**config.mk**
```make
export PLATFORM = asap7
export DESIGN_NAME = rcvr_param_flat
export DESIGN_NICKNAME = d
export VERILOG_FILES = /design/src/rtl/rcvr_param_if.sv /design/src/rtl/rcvr_param.sv /design/src/flat_wrapper.sv
export SDC_FILE = /design/constraint.sdc
export NUM_CORES = 1
export LEC_CHECK = 0
export ABC_AREA = 0
export ABC_CLOCK_PERIOD_IN_PS = 460
export BUFFER_PORTS_ARGS = -buffer_cell BUFx4_ASAP7_75t_R
export CAP_MARGIN = 0
export CORE_MARGIN = 1
export CORE_UTILIZATION = 35
export CORNER = BC
export CTS_BUF_LIST = BUFx8_ASAP7_75t_R
export DETAILED_ROUTE_END_ITERATION = 8
export PLACE_DENSITY = 0.63
export SETUP_SLACK_MARGIN = 30.0
export SYNTH_ARGS = -nofsm -noshare
export SYNTH_HDL_FRONTEND = slang
export SYNTH_SLANG_ARGS = --single-unit
```
**constraint.sdc**
```tcl
# times in ps, capacitances in fF
create_clock -name clock -period 460 [get_ports clock]
set_input_delay 0 -clock clock [delete_from_list [all_inputs] [get_ports clock]]
set_output_delay 0 -clock clock [all_outputs]
set_load 3 [all_outputs]
```
**src/rtl/rcvr_param_if.sv**
```systemverilog
// Bus between the serial PHY sampler / host read logic and rcvr_param.
// Handshake: ready=1 means data_out holds a valid head word; reading=1 while
// ready=1 pops that word at the next rising edge; reading while ready=0 is ignored.
interface rcvr_param_if #(
    parameter int DATA_W = 8,
    parameter int DEPTH  = 4
);
    localparam int CW = $clog2(DEPTH + 1);

    logic              data_in;
    logic              reading;
    logic              ready;
    logic [DATA_W-1:0] data_out;
    logic [CW-1:0]     count;
    logic              overrun;
    logic              parity_err;
    logic [1:0]        dbg_state;

    modport master (
        output data_in,
        output reading,
        input  ready,
        input  data_out,
        input  count,
        input  overrun,
        input  parity_err,
        input  dbg_state
    );

    modport slave (
        input  data_in,
        input  reading,
        output ready,
        output data_out,
        output count,
        output overrun,
        output parity_err,
        output dbg_state
    );
endinterface

```
**src/rtl/rcvr_param.sv**
```systemverilog
// Parametrised serial frame receiver: hunts a header, captures a DATA_W body plus
// optional even parity, and queues good words in a small registered FIFO.
module rcvr_param #(
    parameter int               HDR_W     = 8,
    parameter logic [HDR_W-1:0] HDR       = 8'hA5,
    parameter int               DATA_W    = 8,
    parameter bit               MSB_FIRST = 1'b1,
    parameter bit               PARITY_EN = 1'b0,
    parameter int               DEPTH     = 4
) (
    input  logic        clock,
    input  logic        reset_n,
    rcvr_param_if.slave bus
);

    localparam int WIN_W = HDR_W - 1;
    localparam int HCW   = $clog2(HDR_W);
    localparam int BW    = (DATA_W > 1) ? $clog2(DATA_W) : 1;
    localparam int AW    = $clog2(DEPTH);
    localparam int CW    = $clog2(DEPTH + 1);

    localparam logic [HCW-1:0] HUNT_FULL = HCW'(HDR_W - 1);
    localparam logic [BW-1:0]  BIT_LAST  = BW'(DATA_W - 1);
    localparam logic [CW-1:0]  CNT_FULL  = CW'(DEPTH);

    typedef enum logic [1:0] {
        S_HUNT   = 2'd0,
        S_BODY   = 2'd1,
        S_PARITY = 2'd2
    } state_t;

    state_t            state_q, state_d;
    logic [WIN_W-1:0]  window_q;
    logic [HCW-1:0]    hunt_cnt_q;
    logic [BW-1:0]     bit_cnt_q;
    logic [DATA_W-1:0] body_q;
    logic [DATA_W-1:0] body_next;
    logic              par_q;

    logic [DATA_W-1:0] mem [DEPTH];
    logic [AW-1:0]     wr_ptr_q, rd_ptr_q;
    logic [CW-1:0]     count_q;
    logic              overrun_q;
    logic              parity_err_q;

    logic              hdr_match;
    logic              last_body;
    logic [BW-1:0]     body_idx;
    logic              frame_done;
    logic              frame_good;
    logic [DATA_W-1:0] frame_word;
    logic              full;
    logic              pop;
    logic              push;
    logic              drop_full;

    // Only HDR_W-1 past bits are kept; the current bit completes the header.
    assign hdr_match = (state_q == S_HUNT) &&
                       ({window_q, bus.data_in} == HDR) &&
                       (hunt_cnt_q == HUNT_FULL);
    assign last_body = (state_q == S_BODY) && (bit_cnt_q == BIT_LAST);
    assign body_idx  = MSB_FIRST ? (BIT_LAST - bit_cnt_q) : bit_cnt_q;

    always_comb begin
        body_next = body_q;
        if (state_q == S_BODY) begin
            body_next[body_idx] = bus.data_in;
        end
    end

    always_comb begin
        frame_done = 1'b0;
        frame_good = 1'b0;
        frame_word = body_q;
        if (PARITY_EN) begin
            if (state_q == S_PARITY) begin
                frame_done = 1'b1;
                frame_good = ~(par_q ^ bus.data_in);
            end
        end else if (last_body) begin
            frame_done = 1'b1;
            frame_good = 1'b1;
            frame_word = body_next;
        end
    end

    assign full      = (count_q == CNT_FULL);
    assign pop       = bus.reading && (count_q != '0);
    // A pop in the same cycle frees the slot a full FIFO needs for the push.
    assign push      = frame_done && frame_good && (!full || pop);
    assign drop_full = frame_done && frame_good && full && !pop;

    // ---------------- FSM ----------------
    always_ff @(posedge clock or negedge reset_n) begin
        if (!reset_n) begin
            state_q <= S_HUNT;
        end else begin
            state_q <= state_d;
        end
    end

    always_comb begin
        state_d = state_q;
        case (state_q)
            S_HUNT: begin
                if (hdr_match) begin
                    state_d = S_BODY;
                end
            end
            S_BODY: begin
                if (last_body) begin
                    state_d = PARITY_EN ? S_PARITY : S_HUNT;
                end
            end
            S_PARITY: begin
                state_d = S_HUNT;
            end
            default: begin
                state_d = S_HUNT;
            end
        endcase
    end

    // Header window is live only while staying in HUNT, so no bit outside the
    // hunt (body, parity, or the matching header) ever seeds the next header.
    always_ff @(posedge clock or negedge reset_n) begin
        if (!reset_n) begin
            window_q   <= '0;
            hunt_cnt_q <= '0;
        end else if (state_q == S_HUNT && state_d == S_HUNT) begin
            window_q <= WIN_W'({window_q, bus.data_in});
            if (hunt_cnt_q != HUNT_FULL) begin
                hunt_cnt_q <= hunt_cnt_q + HCW'(1);
            end
        end else begin
            window_q   <= '0;
            hunt_cnt_q <= '0;
        end
    end

    always_ff @(posedge clock or negedge reset_n) begin
        if (!reset_n) begin
            bit_cnt_q <= '0;
            body_q    <= '0;
            par_q     <= 1'b0;
        end else begin
            body_q <= body_next;
            if (state_q == S_BODY) begin
                bit_cnt_q <= last_body ? '0 : (bit_cnt_q + BW'(1));
                par_q     <= par_q ^ bus.data_in;
            end else begin
                bit_cnt_q <= '0;
                par_q     <= 1'b0;
            end
        end
    end

    // ---------------- FIFO ----------------
    always_ff @(posedge clock) begin
        if (push) begin
            mem[wr_ptr_q] <= frame_word;
        end
    end

    always_ff @(posedge clock or negedge reset_n) begin
        if (!reset_n) begin
            wr_ptr_q <= '0;
            rd_ptr_q <= '0;
            count_q  <= '0;
        end else begin
            if (push) begin
                wr_ptr_q <= wr_ptr_q + AW'(1);
            end
            if (pop) begin
                rd_ptr_q <= rd_ptr_q + AW'(1);
            end
            case ({push, pop})
                2'b10:   count_q <= count_q + CW'(1);
                2'b01:   count_q <= count_q - CW'(1);
                default: count_q <= count_q;
            endcase
        end
    end

    // Setting wins over the read-side clear.
    always_ff @(posedge clock or negedge reset_n) begin
        if (!reset_n) begin
            overrun_q    <= 1'b0;
            parity_err_q <= 1'b0;
        end else begin
            if (drop_full) begin
                overrun_q <= 1'b1;
            end else if (bus.reading) begin
                overrun_q <= 1'b0;
            end
            parity_err_q <= frame_done && !frame_good;
        end
    end

    assign bus.ready      = (count_q != '0);
    assign bus.data_out   = (count_q != '0) ? mem[rd_ptr_q] : '0;
    assign bus.count      = count_q;
    assign bus.overrun    = overrun_q;
    assign bus.parity_err = parity_err_q;
    assign bus.dbg_state  = state_q;

endmodule
```
**src/flat_wrapper.sv**
```systemverilog
// flat-port wrapper written by rule: the top's interface ports become plain ports
module rcvr_param_flat 
#(
    parameter int               HDR_W     = 8,
    parameter logic [HDR_W-1:0] HDR       = 8'hA5,
    parameter int               DATA_W    = 8,
    parameter bit               MSB_FIRST = 1'b1,
    parameter bit               PARITY_EN = 1'b0,
    parameter int               DEPTH     = 4
)
  (clock, reset_n, bus_data_in, bus_reading, bus_ready, bus_data_out, bus_count, bus_overrun, bus_parity_err, bus_dbg_state);
  rcvr_param_if #(.DATA_W(DATA_W), .DEPTH(DEPTH)) bus_i ();
  input  logic clock;
  input  logic reset_n;
  input wire logic [$bits(bus_i.data_in)-1:0] bus_data_in;
  input wire logic [$bits(bus_i.reading)-1:0] bus_reading;
  output wire logic [$bits(bus_i.ready)-1:0] bus_ready;
  output wire logic [$bits(bus_i.data_out)-1:0] bus_data_out;
  output wire logic [$bits(bus_i.count)-1:0] bus_count;
  output wire logic [$bits(bus_i.overrun)-1:0] bus_overrun;
  output wire logic [$bits(bus_i.parity_err)-1:0] bus_parity_err;
  output wire logic [$bits(bus_i.dbg_state)-1:0] bus_dbg_state;
  assign bus_i.data_in = bus_data_in;
  assign bus_i.reading = bus_reading;
  assign bus_ready = bus_i.ready;
  assign bus_data_out = bus_i.data_out;
  assign bus_count = bus_i.count;
  assign bus_overrun = bus_i.overrun;
  assign bus_parity_err = bus_i.parity_err;
  assign bus_dbg_state = bus_i.dbg_state;
  rcvr_param #(.HDR_W(HDR_W), .HDR(HDR), .DATA_W(DATA_W), .MSB_FIRST(MSB_FIRST), .PARITY_EN(PARITY_EN), .DEPTH(DEPTH)) u_core (.clock(clock), .reset_n(reset_n), .bus(bus_i));
endmodule
```
==> results.toml, run 1 <==
[run_status]
status = "finished clean"

[detailed_routing]
viasPerCell = 6.24
wl_m3_um = 343
drt-total-wl_um = 714
drt_first_pass_iters = 3
drc = 0
detail-route-antenna-nets = 0
m4WireLength_um = 48
num_vias = 2764
drt-wirelength-per-cell_um = 1.61
wl_m2_um = 307
drt_iter0_drc = 72

[cells_and_area]
finalNetCount = 360
num_antenna_cells = 0
areaGrowthSynthToFinish_pct = 15.3
drive_gt1_frac = 0.305
fin_cells = 443

[power]
swShare = 0.298
vdd_ir_drop_max_v = 0.00534
cellLeakagePower_nw = 28.3
pwr-share-clk = 0.339
p_comb_frac = 0.194
power-per-cell-area_mw_per_mm2 = 11100
p_int_mw = 0.392
p_seq_frac = 0.467
p_switching_mw = 0.166

[timing]
slew_headroom = 0.336
rsz0062_at_grt = "no"
hold_viol_final = 0
tightest_slew_ps = 212
period_share = 0.642
final.setup_skew_ps = 2.58
post-route-min-period_ps = 295
setup_viol = 0
setup_tns_ps = 0
drv_slew = 0
fmaxAchievable_mhz = 3380

[clocking]
cts_buffers = 9
clkSinkCount = 62
root_buffer = "BUFx8"
clock_path_buffers = 2
htree_levels = 3
insertion_delay_ps = 40
postCtsSetupBuffers = 0
clkTransAtPathRegs_ps = 11
cts_tree = "done"

[grt]
track_usage = 0.0538
grt_pass1_wl_um = 1220
grt_pass1_vias = 2574
grt_max_degree = 34
gr-total-overflow = 0

[synthesis]
syn_avg_cell_area_um2 = 0.141
postSynthCellCount = 309
synthTopCellsByArea = "DFFASRHQNx1, DFFHQNx1, NAND2x1"
ys_ff_latch = 62
synth_top_area_cell = "DFFASRHQNx1"
synth_top_area_frac = 0.261
yosysSeqAreaShare = 0.476
synth_async_sr_flop_share = 0.484
synth_ff_type = "DFFHQNx1"
yosysWarnings = 1
yosysUniqueCellTypes = 33
synth_area_um2 = 43.5

[place]
portBuffers = 17
dp_hpwl_um = 488
place_inst = 420
gp_congestion = 0.510

[floorplanning]
die-area_um2 = 173
ios = 20
start_util = 0.354
chipWidth_um = 13.2
die_y_um = 13.2
coreArea_um2 = 123
rows = 41

[critical_path]
worst-path-max-fanout = 19
critPathKind = "flop to flop"
cpMaxStageDelayCell = "AOI211x1"
crit_required_ps = 492
crit_arrival_ps = 327
cp-start-kind = "flop"
crit_path_max_incr_delay_ps = 89
crit_chain = "OR4x1, AOI211x1, OA21x2"
endpoint_kind = "flop"

[flow_run]
drv_cap = 0

[min_path]
hold_class = "primary input to async pin"
## layout make-up
| cell class | instances | area (µm²) |
|---|---|---|
| tie | 32 | 1.40 |
| multi-input combinational | 190 | 19.6 |
| fill | 608 | 72.9 |
| clock buffer | 11 | 1.92 |
| clock inverter | 5 | 0.306 |
| sequential | 62 | 20.7 |
| timing repair buffer | 24 | 2.25 |
| tap | 82 | 2.39 |
| inverter | 37 | 1.63 |
## placed cells by master (no fill, tap or decap)
| master | n |
|---|---|
| AND2x2 | 13 |
| AND2x4 | 1 |
| AND3x1 | 19 |
| AND4x1 | 3 |
| AO211x2 | 1 |
| AO21x1 | 7 |
| AO221x1 | 1 |
| AO32x1 | 1 |
| AOI211x1 | 3 |
| AOI21x1 | 21 |
| BUFx2 | 7 |
| BUFx4 | 17 |
| BUFx8 | 11 |
| DFFASRHQNx1 | 30 |
| DFFHQNx1 | 32 |
| INVx1 | 37 |
| INVx2 | 4 |
| INVx4 | 1 |
| NAND2x1 | 39 |
| NAND2x2 | 2 |
| NOR2x1 | 8 |
| NOR3x1 | 1 |
| OA211x2 | 18 |
| OA21x2 | 29 |
| OAI21x1 | 1 |
| OAI22x1 | 1 |
| OR2x2 | 1 |
| OR3x1 | 3 |
| OR4x1 | 11 |
| OR5x1 | 1 |
| TIEHIx1 | 30 |
| TIELOx1 | 2 |
| XNOR2x2 | 3 |
| XOR2x2 | 2 |
## final timing paths
check | startpoint | endpoint | slack (ps) | cells past startpoint
worst min-delay path | reset_n | u_core.window_q[4] | 2 | 3
worst min register to register | u_core.mem[2][4] | u_core.mem[2][4] | 36 | 1
min in group clock | bus_reading | u_core.bus.overrun | 5 | 4
max in group asynchronous | reset_n | u_core.bus.count[1] | 437 | 3
worst max-delay path | u_core.bus.dbg_state[0] | u_core.mem[3][3] | 165 | 3
worst max register to register | u_core.bus.dbg_state[0] | u_core.mem[3][3] | 165 | 3
## sequential cells by signal, indices dropped and copies added, names as in the netlist
| name | cells |
|---|---|
| u_core.window_q | 7 |
| u_core.bus.count | 3 |
| u_core.mem | 32 |
| u_core.bus.overrun | 1 |
| u_core.rd_ptr_q | 2 |
| u_core.body_q | 8 |
| u_core.wr_ptr_q | 2 |
| u_core.bus.dbg_state | 1 |
| u_core.bit_cnt_q | 3 |
| u_core.hunt_cnt_q | 3 |
## worst max-delay path, delay by kind of cell (launching register included)
family	cells	cell delay, ps
AND/OR/NAND/NOR	1	74
flip-flops	1	81
AO/OA/AOI/OAI	2	121
## synth_stat cells, drive strengths merged, types with 2 or more instances
library cell	n
NAND2	41
INV	37
DFFHQN	32
DFFASRHQN	30
OA21	29
AOI21	21
AND3	19
BUF	18
OA211	18
AND2	14
OR4	11
NOR2	8
AO21	7
AND4	3
AOI211	3
OR3	3
XNOR2	3
XOR2	2
## metrics by stage
stage	instance area (µm²)	util	hold WS [ps]	total power, mW	setup WS (ps)
2_1_floorplan	44.8	-	-16.9	0.361	255
3_3_place_gp	47.5	0.386	11.4	0.371	169
3_5_place_dp	47.5	0.386	11.3	0.372	167
4_1_cts	50.2	0.408	3.53	0.560	169
5_1_grt	50.2	0.408	3.88	0.577	154
6_report	50.2	0.408	1.85	0.558	165
## kinds of logic (layout without fill, tap and decap cells)
| logic type | count (synthesis) | after routing | synth area share |
|---|---|---|---|
| AND/OR/NAND/NOR | 102 | 102 | 0.216 |
| AO/OA/AOI/OAI | 83 | 83 | 0.216 |
| flip-flops | 62 | 62 | 0.476 |
| buffers and inverters | 55 | 77 | 0.0720 |
| XOR/XNOR | 5 | 5 | 0.0184 |
| other | 2 | 32 | 0.00201 |
## power groups by stage
stage               Sequential, mW  Combinational [mW]  Clock, mW
floorplan                    0.237               0.124          0
CTS                          0.261               0.108      0.191
global route                 0.264               0.114      0.198
global placement             0.266               0.106          0
finish                       0.261               0.108      0.189
detailed placement           0.265               0.107          0
## layer usage
metal	up-vias	global-route usage	share of wire
M5	0	0.0148	0.020
M3	104	0.0998	0.48
M2	1541	0.126	0.43
M6	0	0	0
M4	20	0.0252	0.067
M1	1099	-	-
M7	-	0	0
## timing repair
item,4_1_cts,5_1_grt
resized for setup,0,0
hold buffers,7,0
endpoints found under the hold margin,41,0
Power figures use the tool's default switching activity.
==> inputs of run 2 (changes only) <==
- ABC_CLOCK_PERIOD_IN_PS: 460 -> 280
- clock period: 460 -> 280 ps (I/O delays scaled with it)
==> results.toml, run 2 (synthesized netlist as in run 1, its figures left out) <==
[run_status]
status = "finished clean"

[timing]
slew_headroom = 0.689
post-route-min-period_ps = 224
period_share = 0.799
fmaxAchievable_mhz = 4470
setup_viol = 0
tightest_slew_ps = 99.4
final.setup_skew_ps = 2.71
drv_slew = 0
setup_tns_ps = 0
hold_viol_final = 0
rsz0062_at_grt = "no"

[detailed_routing]
drt-wirelength-per-cell_um = 1.59
drt_first_pass_iters = 3
m4WireLength_um = 42
wl_m3_um = 351
drt_iter0_drc = 63
wl_m2_um = 304
num_vias = 2808
viasPerCell = 6.27
detail-route-antenna-nets = 0
drc = 0
dr.max_layer_used = "M5"
drt-total-wl_um = 713

[critical_path]
setup.worst_path.start = "u_core.bit_cnt_q[0]"
reg2reg_from = "u_core.bit_cnt_q[0]"
endpoint_kind = "flop"
cp.buffers_inverters = 0
critical_path.endpoint = "u_core.mem[1][0]"
cp_num_cells = 4
crit_path_max_incr_delay_ps = 59
rrSetupSlack_ps = 56
crit-reg2reg-capture = "u_core.mem[1][0]"
worst-path-max-fanout = 10
cp-start-kind = "flop"
critPathKind = "flop to flop"
crit_chain = "OR4x1, AOI211x1, NAND2x2, OA21x2"
cpMaxStageDelayCell = "DFFASRHQNx1"
crit_family = "simple AND/OR/NAND/NOR gates"
crit_arrival_ps = 260
r2r_cells = 4
crit_required_ps = 317

[place]
placed_cell_area_um2 = 47.9
gp_congestion = 0.522
portBuffers = 17
dp_hpwl_um = 506

[cells_and_area]
finalNetCount = 365
largest_reg_flops = 32
final_common_cell = "NAND2x1"
areaGrowthSynthToFinish_pct = 16.0
reg_top3 = "u_core.mem x32, u_core.body_q x8, u_core.window_q x7"
fillers = 608
drive_gt1_frac = 0.314
num_antenna_cells = 0
final_area_um2 = 50.5
regMostFlops = "u_core.mem"
final_cell_mix = "NAND2x1, INVx1, DFFHQNx1"

[power]
pwr-share-clk = 0.326
p_comb_frac = 0.238
swShare = 0.313
p_int_mw = 0.616
vdd_ir_drop_max_v = 0.00856
p_switching_mw = 0.281
cellLeakagePower_nw = 28.7
power-per-cell-area_mw_per_mm2 = 17800
p_seq_frac = 0.436

[floorplanning]
chipWidth_um = 13.2
ios = 20
coreArea_um2 = 123
die_y_um = 13.2
start_util = 0.354
die-area_um2 = 173
rows = 41

[clocking]
root_buffer = "BUFx8"
clkTransAtPathRegs_ps = 12
insertion_delay_ps = 41
clkSinkCount = 62
cts_tree = "done"
cts_buffers = 9
clock_path_buffers = 2
htree_levels = 3
postCtsResizedCells = 0

[grt]
grt_pass1_wl_um = 1200
grt_pass1_vias = 2620
grt_max_degree = 34
track_usage = 0.0535
gr-total-overflow = 0

[flow_run]
drv_cap = 0

[min_path]
hold_class = "primary input to async pin"
==> run 2: cell count changes in the layout (fill, tap and decap cells not counted), sizes merged <==
| cell | before | now |
|---|---|---|
| BUF | 35 | 38 |
| INV | 42 | 44 |
==> run 2: how the worst min path moves through the flow <==
stage | start | endpoint | slack, ps | cells past startpoint
6_report | reset_n | u_core.hunt_cnt_q[1] | 0.7 | 3
3_3_place_gp | reset_n | u_core.hunt_cnt_q[1] | 11 | 1
2_1_floorplan | reset_n | u_core.bit_cnt_q[0] | -17 | 0
3_5_place_dp | reset_n | u_core.hunt_cnt_q[1] | 11 | 1
5_1_grt | bus_reading | u_core.bus.overrun | 3 | 4
4_1_cts | reset_n | u_core.hunt_cnt_q[1] | 3 | 3
==> run 2: area by class of cell <==
cell class	count	area, µm²	area share
clock buffer	9	1.57	0.0312
clock inverter	7	0.496	0.00982
inverter	37	1.63	0.0323
multi-input combinational	190	19.6	0.388
sequential	62	20.7	0.410
tap	82	2.39	0.0474
tie	32	1.40	0.0277
timing repair buffer	29	2.68	0.0531
==> run 2: repair_timing <==
item,4_1_cts,5_1_grt
setup buffers,0,0
hold endpoints to repair,41,0
hold buffers,7,0
==> run 2: power groups by stage <==
stage	combinational [mW]	clock (mW)	sequential [mW]
2_1_floorplan	0.204	0	0.389
3_3_place_gp	0.211	0	0.399
3_5_place_dp	0.211	0	0.399
4_1_cts	0.214	0.298	0.392
5_1_grt	0.224	0.307	0.394
6_report	0.213	0.293	0.391
==> run 2: worst reg2reg max path, delay by kind of cell (launching register included) <==
family / cells / stage delay, ps
and+or+nand+nor: 2 / 81
AOI/OAI and AO/OA: 2 / 80
DFF: 1 / 59
==> run 2: routing by layer <==
| layer | vias to the layer above | GRT usage |
|---|---|---|
| M1 | 1109 | - |
| M3 | 107 | 0.106 |
| M5 | 0 | 0.0158 |
| M2 | 1569 | 0.118 |
| M6 | 0 | 0 |
| M4 | 23 | 0.0220 |
| M7 | - | 0 |
==> run 2: per-stage QoR <==
stage | utilization | cells | hold WS [ps] | power [mW] | setup WS, ps
3_5_place_dp | 0.389 | 425 | 10.7 | 0.611 | 55.3
3_3_place_gp | 0.389 | 425 | 11.1 | 0.610 | 61.3
2_1_floorplan | - | 339 | -16.9 | 0.593 | 75.0
6_report | 0.410 | 448 | 0.697 | 0.897 | 56.3
4_1_cts | 0.410 | 448 | 2.90 | 0.903 | 58.5
5_1_grt | 0.410 | 448 | 3.12 | 0.925 | 49.8
==> inputs of run 3 (changes only) <==
- ABC_CLOCK_PERIOD_IN_PS: 280 -> 220
- clock period: 280 -> 220 ps (I/O delays scaled with it)
==> results.toml, run 3 (synthesized netlist as in run 1, its figures left out) <==
[run_status]
status = "finished clean"

[power]
p_switching_mw = 0.370
pwr-share-clk = 0.314
p_seq_frac = 0.405
p_comb_frac = 0.282
swShare = 0.305
vdd_ir_drop_max_v = 0.00878
cellLeakagePower_nw = 31.4
p_int_mw = 0.843
power-per-cell-area_mw_per_mm2 = 23100

[clocking]
insertion_delay_ps = 41
clkTransAtPathRegs_ps = 11
clkSinkCount = 62
clock_path_buffers = 2
htree_levels = 3
root_buffer = "BUFx8"
cts_buffers = 9
cts_tree = "done"

[critical_path]
rrSetupSlack_ps = 35
crit_required_ps = 220
reg2reg_from = "u_core.bus.dbg_state[0]"
cp-start-kind = "flop"
worst-path-max-fanout = 8
r2r_cells = 5
crit_path_max_incr_delay_ps = 42
cp_common_cell = "BUFx6f"
crit-reg2reg-capture = "u_core.bus.count[0]"
critPathKind = "flop to output pin"
cpMaxStageDelayCell = "DFFASRHQNx1"
setup.worst_path.start = "u_core.rd_ptr_q[1]"
crit_chain = "BUFx6f, BUFx6f, NAND2x1, OA211x2, OA21x2, BUFx4"
endpoint_kind = "output pin"
crit_arrival_ps = 185

[timing]
drv_slew = 0
fmaxAchievable_mhz = 5410
hold_viol_final = 0
setup_viol = 0
tightest_slew_ps = 98.5
period_share = 0.840
slew_headroom = 0.692
rsz0062_at_grt = "no"
setup_tns_ps = 0
final.setup_skew_ps = 2.63
post-route-min-period_ps = 185
hold_ws_ps = 1.01

[cells_and_area]
finalNetCount = 381
regMostFlops = "u_core.mem"
reg_top3 = "u_core.mem x32, u_core.body_q x8, u_core.window_q x7"
final_cell_mix = "NAND2x1, INVx1, DFFHQNx1"
largest_reg_flops = 32
num_antenna_cells = 0
final_area_um2 = 52.5
fillers = 617
final_common_cell = "NAND2x1"
areaGrowthSynthToFinish_pct = 20.6
drive_gt1_frac = 0.348

[grt]
gr-total-overflow = 0
busiest_layer = "M2"
grt_pass1_wl_um = 1260
grt_pass1_vias = 2671
grt_util_m2 = 0.127
grt_use_m3 = 0.109
track_usage = 0.0560
gr-usage-m4 = 0.0216
grt_max_degree = 34

[detailed_routing]
drt_iter0_drc = 52
drt_first_pass_iters = 4
detail-route-antenna-nets = 0
drt-total-wl_um = 772
viasPerCell = 6.20
drc = 0
drt-wirelength-per-cell_um = 1.66
num_vias = 2876

[floorplanning]
die-area_um2 = 173
rows = 41
die_y_um = 13.2
chipWidth_um = 13.2
ios = 20
coreArea_um2 = 123
start_util = 0.354

[min_path]
hold_class = "primary input to async pin"

[flow_run]
drv_cap = 0

[place]
portBuffers = 17
dp_hpwl_um = 515
gp_congestion = 0.513
placed_cell_area_um2 = 48.6
==> run 3: changes by cell type in the layout (fill, tap and decap cells not counted), sizes merged <==
cell  change
BUF      +17
INV       -1
==> run 3: how the worst max path moves through the flow <==
stage                          end  slack, ps  cells past startpoint
5_1_grt        u_core.bus.count[0]         30                      5
3_5_place_dp   u_core.bus.count[2]         30                      5
6_report           bus_data_out[6]         35                      6
3_3_place_gp   u_core.bus.count[2]         33                      5
4_1_cts            bus_data_out[2]         31                      5
2_1_floorplan     u_core.mem[3][1]         23                      6
==> run 3: cell type report <==
class                      instances  area [µm²]  share of cell area
sequential                        62        20.7               0.394
multi-input combinational        190        19.7               0.375
timing repair buffer              45        4.53              0.0864
tap                               82        2.39              0.0456
clock buffer                      10        1.75              0.0333
inverter                          37        1.65              0.0314
tie                               32        1.40              0.0267
clock inverter                     6       0.379             0.00722
==> run 3: worst max-delay path, delay by kind of cell, from the launching register on <==
family,cells,cell delay (ps)
simple gates,1,6
compound gates,2,42
flops,1,42
buf+inv,3,52
==> run 3: repair_timing <==
action / 4_1_cts / 5_1_grt
gates resized for setup: 5 / 12
setup buffers: 2 / 4
endpoints found under the hold margin: 41 / 0
gates cloned: 0 / 3
hold buffers: 7 / 0
endpoints found under the setup margin: 11 / 10
pin swaps: 0 / 2
==> run 3: power by group through the flow <==
stage / Sequential, mW / Clock, mW / Combinational [mW]
4_1_cts: 0.491 / 0.386 / 0.293
6_report: 0.491 / 0.380 / 0.341
5_1_grt: 0.494 / 0.402 / 0.356
2_1_floorplan: 0.496 / 0 / 0.259
3_3_place_gp: 0.505 / 0 / 0.273
3_5_place_dp: 0.506 / 0 / 0.276
==> run 3: metrics by stage <==
stage	utilization	std cells	setup WS (ps)	total power [mW]
finish	0.426	464	35.3	1.21
global route	0.426	464	29.8	1.25
CTS	0.418	457	31.1	1.17
detailed placement	0.395	432	30.5	0.782
global placement	0.395	432	32.6	0.778
floorplan	-	339	23.0	0.755
==> run 3: layer usage <==
metal  up-vias  routed length (µm)
M7           -                   0
M6           0                   0
M5           0                  16
M4          20                  45
M3         102                 385
M2        1613                 325
M1        1141                   -
